===== src/rtl/temple_run_pkg.sv =====
// Shared definitions for the temple run player stage: lane codes, one-hot moves,
// FSM state encoding and point values.
package temple_run_pkg;

  localparam logic [1:0] CODE_OBST  = 2'b00;
  localparam logic [1:0] CODE_CLEAR = 2'b01;
  localparam logic [1:0] CODE_COIN  = 2'b10;

  localparam logic [2:0] MOVE_RIGHT  = 3'b100;
  localparam logic [2:0] MOVE_CENTRE = 3'b010;
  localparam logic [2:0] MOVE_LEFT   = 3'b001;

  localparam int PTS_COIN  = 3;
  localparam int PTS_CLEAR = 1;

  typedef enum logic [2:0] {
    IDLE     = 3'd0,
    WAIT_ROW = 3'd1,
    DECIDE   = 3'd2,
    COMMIT   = 3'd3,
    OVER     = 3'd4
  } state_t;

  // Lane code under a one-hot lane; anything not right/left reads the centre lane.
  function automatic logic [1:0] lane_code(input logic [2:0] lane,
                                           input logic [1:0] code_r,
                                           input logic [1:0] code_c,
                                           input logic [1:0] code_l);
    logic [1:0] code;
    case (lane)
      MOVE_RIGHT: code = code_r;
      MOVE_LEFT:  code = code_l;
      default:    code = code_c;
    endcase
    return code;
  endfunction

endpackage


===== src/rtl/temple_run_runner_btn_debounce.sv =====
// Button front end: 2-flop synchroniser, stable-count debouncer and a
// one-cycle pulse on each rising edge of the debounced level.
module btn_debounce #(
  parameter int DEBOUNCE_CYCLES = 16
) (
  input  logic clk,
  input  logic rst,
  input  logic i_btn,
  output logic o_press
);
  localparam int CW = $clog2(DEBOUNCE_CYCLES + 1);

  logic          r_meta;
  logic          r_sync;
  logic          r_last;
  logic          r_level;
  logic          r_level_q;
  logic [CW-1:0] r_cnt;

  always_ff @(posedge clk) begin
    if (rst) begin
      r_meta    <= 1'b0;
      r_sync    <= 1'b0;
      r_last    <= 1'b0;
      r_level   <= 1'b0;
      r_level_q <= 1'b0;
      r_cnt     <= '0;
    end else begin
      r_meta    <= i_btn;
      r_sync    <= r_meta;
      r_last    <= r_sync;
      r_level_q <= r_level;
      // Any change of the synchronised sample restarts the stability count.
      if (r_sync != r_last) begin
        r_cnt <= '0;
      end else if (r_cnt == CW'(DEBOUNCE_CYCLES - 1)) begin
        r_level <= r_last;
      end else begin
        r_cnt <= r_cnt + 1'b1;
      end
    end
  end

  assign o_press = r_level & ~r_level_q;

endmodule


===== src/rtl/temple_run_runner.sv =====
// Player stage: debounced lane buttons, per-row decision window, score/lives
// bookkeeping. Define TEMPLE_RUN_AUTOPILOT_EN to pick the best lane automatically.
module temple_run_runner
  import temple_run_pkg::*;
#(
  parameter int DEBOUNCE_CYCLES = 16,
  parameter int DECISION_CYCLES = 1000,
  parameter int MAX_LIVES       = 3,
  parameter int SCORE_W         = 10
) (
  input  logic               clk,
  input  logic               rst,
  input  logic               btn_right,
  input  logic               btn_centre,
  input  logic               btn_left,
  input  logic [1:0]         path_right,
  input  logic [1:0]         path_centre,
  input  logic [1:0]         path_left,
  input  logic               row_valid,
  output logic [2:0]         move,
  output logic               move_valid,
  output logic [SCORE_W-1:0] score,
  output logic [1:0]         lives,
  output logic               game_over,
  output logic               overrun,
  output logic [2:0]         dbg_state
);
  // Handshake: row_valid is a 1-cycle pulse accepted only in WAIT_ROW; path_* stay
  // stable until move_valid, a 1-cycle pulse during COMMIT carrying the chosen lane.

  logic w_press_r, w_press_c, w_press_l, w_any_press;
  logic [2:0] w_press_lane;
  logic [1:0] w_code;
  logic [1:0] w_pts;
  logic [SCORE_W:0] w_sum;
  logic [SCORE_W-1:0] w_score_next;

  state_t             r_state;
  logic [2:0]         r_lane;
  logic [2:0]         r_move;
  logic               r_move_valid;
  logic [SCORE_W-1:0] r_score;
  logic [1:0]         r_lives;
  logic               r_game_over;
  logic               r_overrun;

  btn_debounce #(.DEBOUNCE_CYCLES(DEBOUNCE_CYCLES)) u_db_right (
    .clk(clk), .rst(rst), .i_btn(btn_right), .o_press(w_press_r));
  btn_debounce #(.DEBOUNCE_CYCLES(DEBOUNCE_CYCLES)) u_db_centre (
    .clk(clk), .rst(rst), .i_btn(btn_centre), .o_press(w_press_c));
  btn_debounce #(.DEBOUNCE_CYCLES(DEBOUNCE_CYCLES)) u_db_left (
    .clk(clk), .rst(rst), .i_btn(btn_left), .o_press(w_press_l));

  assign w_any_press  = w_press_r | w_press_c | w_press_l;
  assign w_press_lane = w_press_r ? MOVE_RIGHT : (w_press_c ? MOVE_CENTRE : MOVE_LEFT);

  assign w_code = lane_code(r_lane, path_right, path_centre, path_left);

  always_comb begin
    w_pts = 2'd0;
    case (w_code)
      CODE_COIN:         w_pts = 2'(PTS_COIN);
      CODE_CLEAR, 2'b11: w_pts = 2'(PTS_CLEAR);
      default:           w_pts = 2'd0;
    endcase
  end

  assign w_sum        = {1'b0, r_score} + (SCORE_W + 1)'(w_pts);
  assign w_score_next = w_sum[SCORE_W] ? {SCORE_W{1'b1}} : w_sum[SCORE_W-1:0];

`ifdef TEMPLE_RUN_AUTOPILOT_EN
  function automatic logic [2:0] best_lane(input logic [1:0] c_r,
                                           input logic [1:0] c_c,
                                           input logic [1:0] c_l);
    if (c_r >= c_c && c_r >= c_l) return MOVE_RIGHT;
    else if (c_c >= c_l)          return MOVE_CENTRE;
    else                          return MOVE_LEFT;
  endfunction

  logic [2:0] w_auto_lane;
  assign w_auto_lane = best_lane(path_right, path_centre, path_left);
`else
  localparam int DW = (DECISION_CYCLES > 1) ? $clog2(DECISION_CYCLES) : 1;
  logic [DW-1:0] r_cnt;
`endif

  always_ff @(posedge clk) begin
    if (rst) begin
      r_state      <= IDLE;
      r_lane       <= MOVE_CENTRE;
      r_move       <= MOVE_CENTRE;
      r_move_valid <= 1'b0;
      r_score      <= '0;
      r_lives      <= 2'(MAX_LIVES);
      r_game_over  <= 1'b0;
      r_overrun    <= 1'b0;
`ifndef TEMPLE_RUN_AUTOPILOT_EN
      r_cnt        <= '0;
`endif
    end else begin
      r_move_valid <= 1'b0;
      if (row_valid && r_state != WAIT_ROW) r_overrun <= 1'b1;
      case (r_state)
        IDLE, OVER: begin
          if (w_any_press) begin
            r_score     <= '0;
            r_lives     <= 2'(MAX_LIVES);
            r_game_over <= 1'b0;
            r_state     <= WAIT_ROW;
          end
        end
        WAIT_ROW: begin
          if (row_valid) begin
`ifndef TEMPLE_RUN_AUTOPILOT_EN
            r_cnt <= '0;
`endif
            r_state <= DECIDE;
          end
        end
        DECIDE: begin
`ifdef TEMPLE_RUN_AUTOPILOT_EN
          r_lane       <= w_auto_lane;
          r_move       <= w_auto_lane;
          r_move_valid <= 1'b1;
          r_state      <= COMMIT;
`else
          r_cnt <= r_cnt + 1'b1;
          // A press beats the timeout when both land in the same cycle.
          if (w_any_press) begin
            r_lane       <= w_press_lane;
            r_move       <= w_press_lane;
            r_move_valid <= 1'b1;
            r_state      <= COMMIT;
          end else if (r_cnt == DW'(DECISION_CYCLES - 1)) begin
            r_move       <= r_lane;
            r_move_valid <= 1'b1;
            r_state      <= COMMIT;
          end
`endif
        end
        COMMIT: begin
          if (w_code == CODE_OBST) begin
            if (r_lives <= 2'd1) begin
              r_lives     <= 2'd0;
              r_game_over <= 1'b1;
              r_state     <= OVER;
            end else begin
              r_lives <= r_lives - 2'd1;
              r_state <= WAIT_ROW;
            end
          end else begin
            r_score <= w_score_next;
            r_state <= WAIT_ROW;
          end
        end
        default: r_state <= IDLE;
      endcase
    end
  end

  assign move       = r_move;
  assign move_valid = r_move_valid;
  assign score      = r_score;
  assign lives      = r_lives;
  assign game_over  = r_game_over;
  assign overrun    = r_overrun;
  assign dbg_state  = r_state;

endmodule


===== config.mk =====
export PLATFORM = ihp-sg13g2
export DESIGN_NAME = temple_run_runner
export DESIGN_NICKNAME = d
export VERILOG_FILES = /design/src/rtl/temple_run_pkg.sv /design/src/rtl/temple_run_runner_btn_debounce.sv /design/src/rtl/temple_run_runner.sv
export SDC_FILE = /design/constraint.sdc
export NUM_CORES = 1
export LEC_CHECK = 0
export ABC_AREA = 1
export BUFFER_PORTS_ARGS = -buffer_cell sg13g2_buf_2
export CAP_MARGIN = 20
export CORE_UTILIZATION = 55
export DETAILED_ROUTE_END_ITERATION = 8
export PLACE_DENSITY = 0.87
export SYNTH_ARGS = -nofsm -noshare
export SYNTH_HDL_FRONTEND = slang
export SYNTH_SLANG_ARGS = --single-unit

===== constraint.sdc =====
create_clock -name clk -period 2.9 [get_ports clk]
set_clock_uncertainty 0.2 [all_clocks]
set_input_delay 0.29 -clock clk [delete_from_list [all_inputs] [get_ports clk]]
set_output_delay 0.29 -clock clk [all_outputs]
set_load 0.01 [all_outputs]

Word level (Yosys, flattened, before mapping). Index checks and enable logic that the tools add are counted.

Bits in registers: 64. Bits in latches: 0. Bits in writable memories: 0. ROM bits: 0. Output and inout bits: 21. Logic and storage cells: 120. Memories: 0.

Add/sub/neg operators: 6. Multipliers: 0. Divide/modulo/power cells: 0. $lt $le $gt $ge: 1. Equality and inequality tests: 23. Shift-type cells: 0. Multiplexer cells: 29. Bitwise logic cells: 12. Reduce and logical (&&, ||, !) cells: 22.

Operators with widths (count): $mux W10 (4); $pmux W10 S2 (2); $mux W3 (9); $add A5 B1 Y5 const B (3); $eq A5 B4 Y1 const B (3); $pmux W2 S2 (3); $pmux W3 S4 (1); $reduce_and A2 Y1 (6); $reduce_or A2 Y1 (6); $add A10 B2 Y11 (1); $add A10 B1 Y10 const B (1); $eq A10 B10 Y1 const B (1); $ne A2 B2 Y1 const B (5); $reduce_and A3 Y1 (3); $mux W2 (4); $not A1 Y1 (7); $eq A3 B1 Y1 const B (2); $eq A3 B2 Y1 const B (2); $eq A3 B3 Y1 const B (2); $reduce_bool A2 Y1 (3); $mux W1 (5); $eq A2 B2 Y1 const B (2); $reduce_and A4 Y1 (1); $and A1 B1 Y1 (3); other kinds (11) (14).

Longest topological paths before layout. Gate-level depths: netlist of run 1.

Depth in word-level cells: 9. Mapped depth: 17. Gate-level depth less buffers: 16.

By module. Synthesis of run 1 repeated with hierarchy kept, for this count alone.

Cells, all modules: 372. Area total of the unflattened synthesis: 5887.7 sq um.

By module, submodules not included: temple_run_runner (instances 1, cells each 249, area an instance 3574.3 sq um, seq. area each 1665.6 sq um); btn_debounce (instances 3, cells each 41, area an instance 771.1 sq um, seq. area each 489.9 sq um).

Least setup slack after synthesis of run 1. No wires, ideal clock.

Kind: input to register. Start point: input port path_left[1]. End point: register r_score[0], in the netlist score[0]. Library setup time: 0.126 ns. Data arrival time: 1.441 ns. Required time: 2.574 ns. Setup slack: 1.134 ns. Stages: 15. Buffers on the path: 1. Cell sequence: inv_1 nor3_1 nor2_1 nand2_2 nor2_2 nor2b_2 a21oi_2 nor3_2 nand3_1 nor3_2 nand3_1 buf_4 nand2_2 nand2_2 a21oi_2.

Cells in the longest elaborated chain, start to end: 8. Elaborated cells on any way between the ends: 13. Classes of those cells: add/sub: 1; eq/ne: 4; mux: 5; reduce/logical: 3.

RTL lines: from (decl) (line temple_run_runner.sv:18) `input logic [1:0] path_left,`; $pmux W2 S2 (*) (line temple_run_pkg.sv:30) `case (lane)`; $eq A2 B1 Y1 / $eq A2 B2 Y1 (equally long branches) (line temple_run_runner.sv:61) `case (w_code)`; $reduce_or A2 Y1 (line temple_run_runner.sv:61); $pmux W2 S2 (line temple_run_runner.sv:61); $add A10 B2 Y11 (line temple_run_runner.sv:68) `assign w_sum = {1'b0, r_score} + (SCORE_W + 1)'(w_pts);`; $mux W10 (line temple_run_runner.sv:69) `assign w_score_next = w_sum[SCORE_W] ? {SCORE_W{1'b1}} : w_sum[SCORE_W-1:0];`; $mux W10 (line temple_run_runner.sv:142) `if (w_code == CODE_OBST) begin`; $pmux W10 S2 (line temple_run_runner.sv:103) `case (r_state)`; to (signal assigned) (line temple_run_runner.sv:152) `r_score <= w_score_next;`; to (decl) (line temple_run_runner.sv:42) `logic [SCORE_W-1:0] r_score;`.

Mark *: on every way between the ends. The rest lies on a longest branch, timed or not. The select of a mux whose other input is x is not followed. A chain may end at the register's enable or synchronous reset.

Worst setup path after layout of run 1.
Start point: register r_lane[2]. End point: register r_score[6], in the netlist score[6].

Cells in the longest elaborated chain, start to end: 9. Elaborated cells on any way between the ends: 15. Classes of those cells: add/sub: 1; eq/ne: 6; mux: 5; reduce/logical: 3.

RTL lines: from (decl) (line temple_run_runner.sv:39) `logic [2:0] r_lane;`; from (signal assigned) (line temple_run_runner.sv:130) `r_lane <= w_press_lane;`; $eq A3 B1 Y1 / $eq A3 B3 Y1 (equally long branches) (line temple_run_pkg.sv:30); $pmux W2 S2 (*) (line temple_run_pkg.sv:30); $eq A2 B1 Y1 / $eq A2 B2 Y1 (equally long branches) (line temple_run_runner.sv:61); $reduce_or A2 Y1 (line temple_run_runner.sv:61); $pmux W2 S2 (line temple_run_runner.sv:61); $add A10 B2 Y11 (line temple_run_runner.sv:68); $mux W10 (line temple_run_runner.sv:69); $mux W10 (line temple_run_runner.sv:142); $pmux W10 S2 (line temple_run_runner.sv:103).

Marks and branches as above.

==> results.py, run 1 <==
metrics = {
    "detailed_routing": {
        "metal3_wirelength_um": 3690,
        "drt-total-wl_um": 9158,
        "drt_pre_antenna_iters": 4,
        "routed_wire_length_per_instance_um": 19.00,
        "drc": 0,
        "routed-via-count": 2518,
        "viasPerCell": 5.224,
        "wl_metal2_um": 5251,
        "dr_wl_metal4_um": 216,
        "drt_iter0_markers": 193,
        "ant_nets": 0,
    },
    "cts": {
        "cts.hold.buffers_added": 5,
        "cts-buffers-inserted": 17,
        "post_cts_resize_count": 0,
        "cts.root.buffer_cell": "sg13g2_buf_4",
        "clock_sinks": 64,
        "ctsLongestPathBuffers": 2,
        "cts_tree": "done",
        "worst_setup_hold_path_clk_slew_ps": 30,
        "worstSkewPairLatency_ps": 330,
        "cts_setup_buffers": 0,
        "cts.htree.levels": 4,
    },
    "pwr": {
        "switching_share_pct": 14.11,
        "combPwrFrac_pct": 2.8,
        "clkPwrFrac_pct": 33.8,
        "switching_power_uw": 269.5,
        "share_of_power_burned_in_registers_pct": 63.3,
        "internal_power_uw": 1641,
        "total_leakage_power_uw": 0.2275,
        "max-vdd-ir-drop_mv": 2.101,
        "power-per-cell-area_nw_per_um2": 272.9,
    },
    "status": {
        "violations": "fanout limit",
        "run_status": "finished with violations",
    },
    "worst_setup_path": {
        "critPathCaptureType": "flop",
        "critPathRequiredTime_ps": 2900,
        "cp_num_buf_inv": 1,
        "worst_ep_arrival_time_ps": 2300,
        "timing.critical_path.cells": "inv_4 > nand3b_1 > nand2_1 > nor2b_1 > nor2_1 > nand2_2 > nand2_1 > a21oi_2 > nor3_2 > nand3_1 > nor3_2 > nand3_1 > nand2_2 > nand2_2 > a21oi_2",
        "crit_path_top_delay_cell": "sg13g2_nand3_1",
        "worstPathMaxFanout": 8,
        "timing.critical_path.mode_cell": "sg13g2_nand2_2",
        "critPathTopFamily": "simple AND/OR/NAND/NOR gates",
        "worst-setup-path-type": "reg2reg",
        "setup.worst_path.start_class": "flop",
        "worst_path_largest_cell_delay_ps": 450,
    },
    "timing": {
        "layout_min_cycle_time_ps": 2299,
        "setup_total_negative_slack_ps": 0,
        "final-hold-violation-count": 0,
        "pins_over_their_fanout_limit": 1,
        "setup_repair_after_global_routing_missed_its_margin": "false",
        "timing_max_transition_violations_final": 0,
        "finalWorstSetupSlack_ps": 601.2,
        "finalCritPeriodShare_pct": 79.27,
        "worst_slew_margin_rel_pct": 80.34,
        "max_freq_ghz": 0.4350,
        "setup-violations-final": 0,
        "tightest_slew_ps": 493.0,
    },
    "synth": {
        "netlist_area_um2": 5752,
        "netlist_instances": 360,
        "synth_warnings": 1,
        "synthDistinctLibCells": 29,
        "post_synth.cell_area_avg_um2": 15.98,
        "postSynthRegisterBits": 64,
        "seq_area_frac_synth_pct": 54.51,
    },
    "place": {
        "gp_congestion": 0.4675,
        "pre_cts_ws_ps": 606.5,
        "hpwlAfterDp_um": 7071,
        "port-buffer-count": 32,
    },
    "floorplanning": {
        "floorplan.initialDensity_pct": 57.51,
        "dieArea_um2": 18840,
        "coreArea_um2": 10000,
        "floorplan.io_pins": 33,
        "placementRows": 26,
        "die_width_um": 137.3,
        "die_y_um": 137.3,
        "tapcell.inserted": 0,
    },
    "job": {
        "timing.max_cap.violations": 0,
    },
    "cells_and_area": {
        "sequential_cell_area_um2": 3135,
        "area_growth_syn_to_layout_pct": 21.74,
        "multi_input_area_um2": 2288,
        "most-common-layout-cells": "sg13g2_dfrbpq_1 (64), sg13g2_tiehi (64), sg13g2_nand2_1 (52)",
        "final.fill_count": 466,
        "drive_above_1_share_pct": 18.05,
        "num-nets-final": 496,
        "insertedDiodeCount": 0,
    },
    "global_routing": {
        "number_of_global_route_vias_before_repair": 2563,
        "antenna_found_initial": 0,
        "grt_pass1_wl_um": 15130,
        "grt_start_max_net_pins": 17,
        "overflow_after_grt": 0,
        "grt_use_total_pct": 7.138,
    },
    "hold_path": {
        "hold_path.class": "reg2reg",
    },
}
[worst reg2reg max path, stage delays in order (launching register included)]
cell and delay, ps:
sg13g2_dfrbpq_1 240, sg13g2_inv_4 40, sg13g2_nand3b_1 140, sg13g2_nand2_1 60, sg13g2_nor2b_1 40, sg13g2_nor2_1 70
sg13g2_nand2_2 70, sg13g2_nand2_1 70, sg13g2_a21oi_2 90, sg13g2_nor3_2 120, sg13g2_nand3_1 200, sg13g2_nor3_2 150
sg13g2_nand3_1 450, sg13g2_nand2_2 100, sg13g2_nand2_2 80, sg13g2_a21oi_2 70
[per-stage QoR]
stage                     hold WS (ps)  utilization (%)  total power (uW)  area (um2)  cells
after global routing             69.12            70.01              1977        7002    482
after floorplan                  46.36                -              1255        6209    423
final                            61.94            70.01              1911        7002    482
after CTS                        61.36            70.01              1923        7002    482
after global placement           49.09            65.28              1267        6528    460
after detailed placement         54.28            65.28              1269        6528    460
[final timing paths]
| kind | startpoint | to | slack [ps] | cells past startpoint |
|---|---|---|---|---|
| worst max-delay path | r_lane[2]$_SDFFE_PP0P_ | score[6]$_SDFFE_PP0P_ | 600 | 15 |
| worst min-delay path | u_db_left.r_meta$_SDFF_PP0_ | u_db_left.r_sync$_SDFF_PP0_ | 60 | 1 |
| worst max register to register | r_lane[2]$_SDFFE_PP0P_ | score[6]$_SDFFE_PP0P_ | 600 | 15 |
| worst min register to register | u_db_left.r_meta$_SDFF_PP0_ | u_db_left.r_sync$_SDFF_PP0_ | 60 | 1 |
[state kept, by name, summed over array words and instances (netlist names), 2 cells and up]
| register | count |
|---|---|
| lives | 2 |
| r_cnt | 10 |
| move | 3 |
| u_db_left.r_cnt | 5 |
| score | 10 |
| u_db_centre.r_cnt | 5 |
| u_db_right.r_cnt | 5 |
| dbg_state | 3 |
| r_lane | 3 |
[cell families (layout without fill, tap and decap cells)]
family | count (synthesis) | count (layout) | synth area share (%)
DFF | 64 | 64 | 54.51
xor gates and xnor gates | 16 | 16 | 4.038
buffers and inverters | 54 | 113 | 5.584
AOI/OAI and AO/OA | 66 | 66 | 11.99
and+or+nand+nor | 159 | 159 | 23.75
other | 1 | 64 | 0.1262
[routing by layer]
metal   vias up  global-route usage [%]  share of wire, %
Metal5        -                       0                 0
Metal4        0                       0               2.4
Metal3       30                   10.38                40
Metal2     1091                   19.32                57
Metal1     1397                       -                 -
[area by class of cell]
type | count | share of cell area (%)
Tie cell | 64 | 6.634
Timing Repair Buffer | 49 | 6.556
Inverter | 47 | 3.757
Clock buffer | 17 | 5.597
Sequential cell | 64 | 44.78
Multi-Input combinational cell | 241 | 32.68
[Yosys cell counts]
master / n / area [um2]
sg13g2_nand4_1: 2 / 21.77
sg13g2_nor2_2: 4 / 43.55
sg13g2_nor4_1: 1 / 10.89
sg13g2_a21oi_2: 9 / 130.6
sg13g2_buf_1: 6 / 43.55
sg13g2_nor3_2: 2 / 32.66
sg13g2_nor2b_2: 2 / 25.40
sg13g2_a21oi_1: 33 / 299.4
sg13g2_a22oi_1: 1 / 10.85
sg13g2_dfrbpq_1: 64 / 3135
sg13g2_nor2b_1: 16 / 145.2
sg13g2_inv_2: 1 / 7.258
sg13g2_nand2_2: 19 / 206.8
sg13g2_inv_4: 1 / 10.89
sg13g2_and2_1: 1 / 9.072
sg13g2_tiehi: 1 / 7.258
sg13g2_buf_4: 1 / 14.52
sg13g2_a21o_1: 2 / 25.40
sg13g2_a221oi_1: 6 / 87.09
sg13g2_xnor2_1: 16 / 232.2
sg13g2_nand3b_1: 1 / 12.70
sg13g2_nand2_1: 52 / 377.4
sg13g2_nor3_1: 9 / 81.65
sg13g2_nor2_1: 34 / 246.8
sg13g2_inv_1: 45 / 244.9
sg13g2_and3_1: 2 / 25.40
sg13g2_nand3_1: 12 / 108.9
sg13g2_o21ai_1: 15 / 136.1
sg13g2_nand2b_1: 2 / 18.14
[power groups by stage]
stage | Combinational (uW) | Clock [uW] | Sequential (uW)
after detailed placement | 47.8 | 0 | 1220
after floorplan | 34.9 | 0 | 1220
after CTS | 53.0 | 660 | 1210
final | 54.4 | 646 | 1210
after global routing | 61.8 | 706 | 1210
after global placement | 46.5 | 0 | 1220
No activity file was read; power rests on OpenSTA's default activity.
==> run 2, diff against run 1 <==
- ABC_AREA: 1 -> 0
- clock period: 2.9 -> 2.2 ns (I/O delays scaled with it)
==> run 2 against run 1 <==
The flow still finishes with violations (fanout limit). Critical path depth shrank 8. Via count grew 5.6%. Cell area grew 0.49%. Sequential power grew 32%. Synthesized cell count shrank 1.9%. Die area grew 1.1%. Cell count shrank 2.5%. Critical endpoint is now score[7]$_SDFFE_PP0P_.
==> results.py, run 2 <==
metrics = {
    "status": {
        "run_status": "finished with violations",
        "violations": "fanout limit",
    },
    "timing": {
        "setup_repair_after_global_routing_missed_its_margin": "false",
        "worst_slew_margin_rel_pct": 87.49,
        "timing_max_transition_violations_final": 0,
        "setup_total_negative_slack_ps": 0,
        "finalCritPeriodShare_pct": 75.13,
        "finalWorstSetupSlack_ps": 547.1,
        "pins_over_their_fanout_limit": 1,
        "layout_min_cycle_time_ps": 1653,
        "max_freq_ghz": 0.6050,
        "tightest_slew_ps": 313.7,
        "setup-violations-final": 0,
        "final-hold-violation-count": 0,
    },
    "global_routing": {
        "grt_pass1_wl_um": 15580,
        "grt_util_metal3_pct": 10.04,
        "grt_start_max_net_pins": 17,
        "grt_use_total_pct": 7.084,
        "grt-busiest-layer": "Metal2",
        "number_of_global_route_vias_before_repair": 2648,
        "globalRoutemetal4Util_pct": 0.09742,
        "antenna_found_initial": 0,
        "overflow_after_grt": 0,
        "global_route.usage.metal2_pct": 19.43,
    },
    "hold_path": {
        "hold-path-endpoint": "u_db_centre.r_sync$_SDFF_PP0_",
        "hold_path.class": "reg2reg",
        "hold_path_depth": 1,
        "timing.hold.worst.start": "u_db_centre.r_meta$_SDFF_PP0_",
    },
    "synth": {
        "yosys.cell_count.top_type": "sg13g2_dfrbpq_1",
        "postSynth.topFlopCell": "sg13g2_dfrbpq_1",
        "post-synth-top-area-fraction_pct": 53.73,
        "netlist_area_um2": 5835,
        "synth_warnings": 1,
        "post_synth_main_area_contributors": "sg13g2_dfrbpq_1 (54%), sg13g2_a21oi_1 (6.4%), sg13g2_o21ai_1 (4.2%), sg13g2_nor2_1 (3.7%), sg13g2_nor2b_1 (3.6%)",
        "post_synth.cell_area_avg_um2": 16.53,
        "postSynthRegisterBits": 64,
        "synth_xor_area_share_pct": 1.493,
        "synth_comb_area_leader": "simple AND/OR/NAND/NOR gates",
        "synthDistinctLibCells": 32,
        "ys_top_cells_by_count": "sg13g2_dfrbpq_1 (64), sg13g2_a21oi_1 (41), sg13g2_nor2_1 (30)",
        "netlist_instances": 353,
        "synth.largest_area_cell": "sg13g2_dfrbpq_1",
        "seq_area_frac_synth_pct": 53.73,
        "synthSimpleGateAreaFrac_pct": 25.12,
        "yosys-mux-area-fraction_pct": 0.6530,
        "synth-compound-area-share_pct": 14.46,
    },
    "detailed_routing": {
        "drt_pre_antenna_iters": 4,
        "routed-via-count": 2660,
        "drt-total-wl_um": 9330,
        "routed_wire_length_per_instance_um": 19.85,
        "ant_nets": 0,
        "drc": 0,
        "viasPerCell": 5.660,
        "drt_iter0_markers": 196,
    },
    "cells_and_area": {
        "insertedDiodeCount": 0,
        "drive_above_1_share_pct": 11.28,
        "num-nets-final": 484,
        "most-common-layout-cells": "sg13g2_dfrbpq_1 (64), sg13g2_tiehi (64), sg13g2_a21oi_1 (41)",
        "area_growth_syn_to_layout_pct": 20.58,
    },
    "place": {
        "hpwlAfterDp_um": 7028,
        "pre_cts_ws_ps": 573.4,
        "gp_congestion": 0.5036,
        "port-buffer-count": 32,
    },
    "cts": {
        "cts.root.buffer_cell": "sg13g2_buf_4",
        "clock_sinks": 64,
        "worst_setup_hold_path_clk_slew_ps": 30,
        "cts_setup_buffers": 0,
        "cts-buffers-inserted": 17,
        "ctsLongestPathBuffers": 2,
        "cts_tree": "done",
        "worstSkewPairLatency_ps": 330,
        "cts.htree.levels": 4,
    },
    "floorplanning": {
        "die_y_um": 138,
        "die_width_um": 138,
        "placementRows": 26,
        "tapcell.inserted": 0,
        "coreArea_um2": 10100,
        "dieArea_um2": 19040,
        "floorplan.io_pins": 33,
        "floorplan.initialDensity_pct": 57.80,
    },
    "worst_setup_path": {
        "critPathRequiredTime_ps": 2180,
        "timing.rr.start": "r_lane[0]$_SDFFE_PP0P_",
        "worstPathMaxFanout": 8,
        "critPathCaptureType": "flop",
        "r2r_end": "score[7]$_SDFFE_PP0P_",
        "setup.worst_path.start_class": "flop",
        "worst-r2r-cell-count": 7,
        "worst_setup_slack_for_register_to_register_paths_ps": 550,
        "worst_ep_arrival_time_ps": 1630,
        "worst-setup-path-type": "reg2reg",
    },
    "pwr": {
        "power-per-cell-area_nw_per_um2": 358.8,
        "max-vdd-ir-drop_mv": 4.720,
        "total_leakage_power_uw": 0.2299,
    },
    "job": {
        "timing.max_cap.violations": 0,
    },
}
run 2: changes by cell type after synthesis, moves of 11 or more:
cell and change:
sg13g2_and3_1 +12, sg13g2_inv_1 -20, sg13g2_nand2_1 -33, sg13g2_nand2_2 -19, sg13g2_nand2b_1 +11, sg13g2_o21ai_1 +12
sg13g2_xnor2_1 -13
run 2: cell families after synthesis:
logic type             Yosys count
AO/OA/AOI/OAI                   85
other                            1
multiplexers                     2
XOR/XNOR                         6
buffers and inverters           39
flip-flops                      64
AND/OR/NAND/NOR                156
run 2: worst max-delay path by stage:
stage	endpoint	cells past startpoint	start
after global placement	score[8]$_SDFFE_PP0P_	7	r_lane[1]$_SDFFE_PP1P_
after floorplan	score[5]$_SDFFE_PP0P_	7	r_lane[2]$_SDFFE_PP0P_
after detailed placement	score[7]$_SDFFE_PP0P_	7	r_lane[0]$_SDFFE_PP0P_
final	score[7]$_SDFFE_PP0P_	7	r_lane[0]$_SDFFE_PP0P_
after CTS	score[7]$_SDFFE_PP0P_	7	r_lane[0]$_SDFFE_PP0P_
after global routing	score[7]$_SDFFE_PP0P_	7	r_lane[0]$_SDFFE_PP0P_
run 2: per-stage QoR:
stage | util (%) | total power [uW] | hold WS, ps | instance area (um2) | cells
finish | 69.70 | 2525 | 58.85 | 7036 | 470
detailed placement | 65.01 | 1674 | 52.58 | 6563 | 448
global placement | 65.01 | 1671 | 49.47 | 6563 | 448
floorplan | - | 1657 | 46.36 | 6292 | 416
CTS | 69.70 | 2541 | 59.54 | 7036 | 470
global route | 69.70 | 2607 | 64.60 | 7036 | 470
run 2: timing repair:
action / 4_1_cts / 5_1_grt
resized for setup: 0 / 0
hold buffers: 5 / 0
hold endpoints to repair: 17 / 0
run 2: power breakdown:
group | total, uW | internal (uW) | switching, uW
logic | 70.6 | 29.6 | 40.9
registers | 1600 | 1590 | 9.10
clock network | 858 | 547 | 311
total | 2520 | 2160 | 361
run 2: worst max-delay path, cell delays in order (launching register included):
cell and delay, ps:
sg13g2_dfrbpq_1 250, sg13g2_nor2_1 80, sg13g2_o21ai_1 130, sg13g2_nand3_1 150, sg13g2_mux2_2 200, sg13g2_buf_1 170
sg13g2_nand4_1 140, sg13g2_a221oi_1 180
run 2: routing by layer:
metal | vias to the layer above | wire length, um
Metal5 | - | 0
Metal4 | 0 | 284
Metal3 | 53 | 3740
Metal2 | 1156 | 5305
Metal1 | 1451 | -
run 2: area by class of cell:
type | count | area, um2
clock buffer | 17 | 391.9
fill | 467 | 3059
inverter | 25 | 136.1
multi-input combinational | 249 | 2435
sequential | 64 | 3135
tie | 64 | 464.5
timing repair buffer | 51 | 473.6
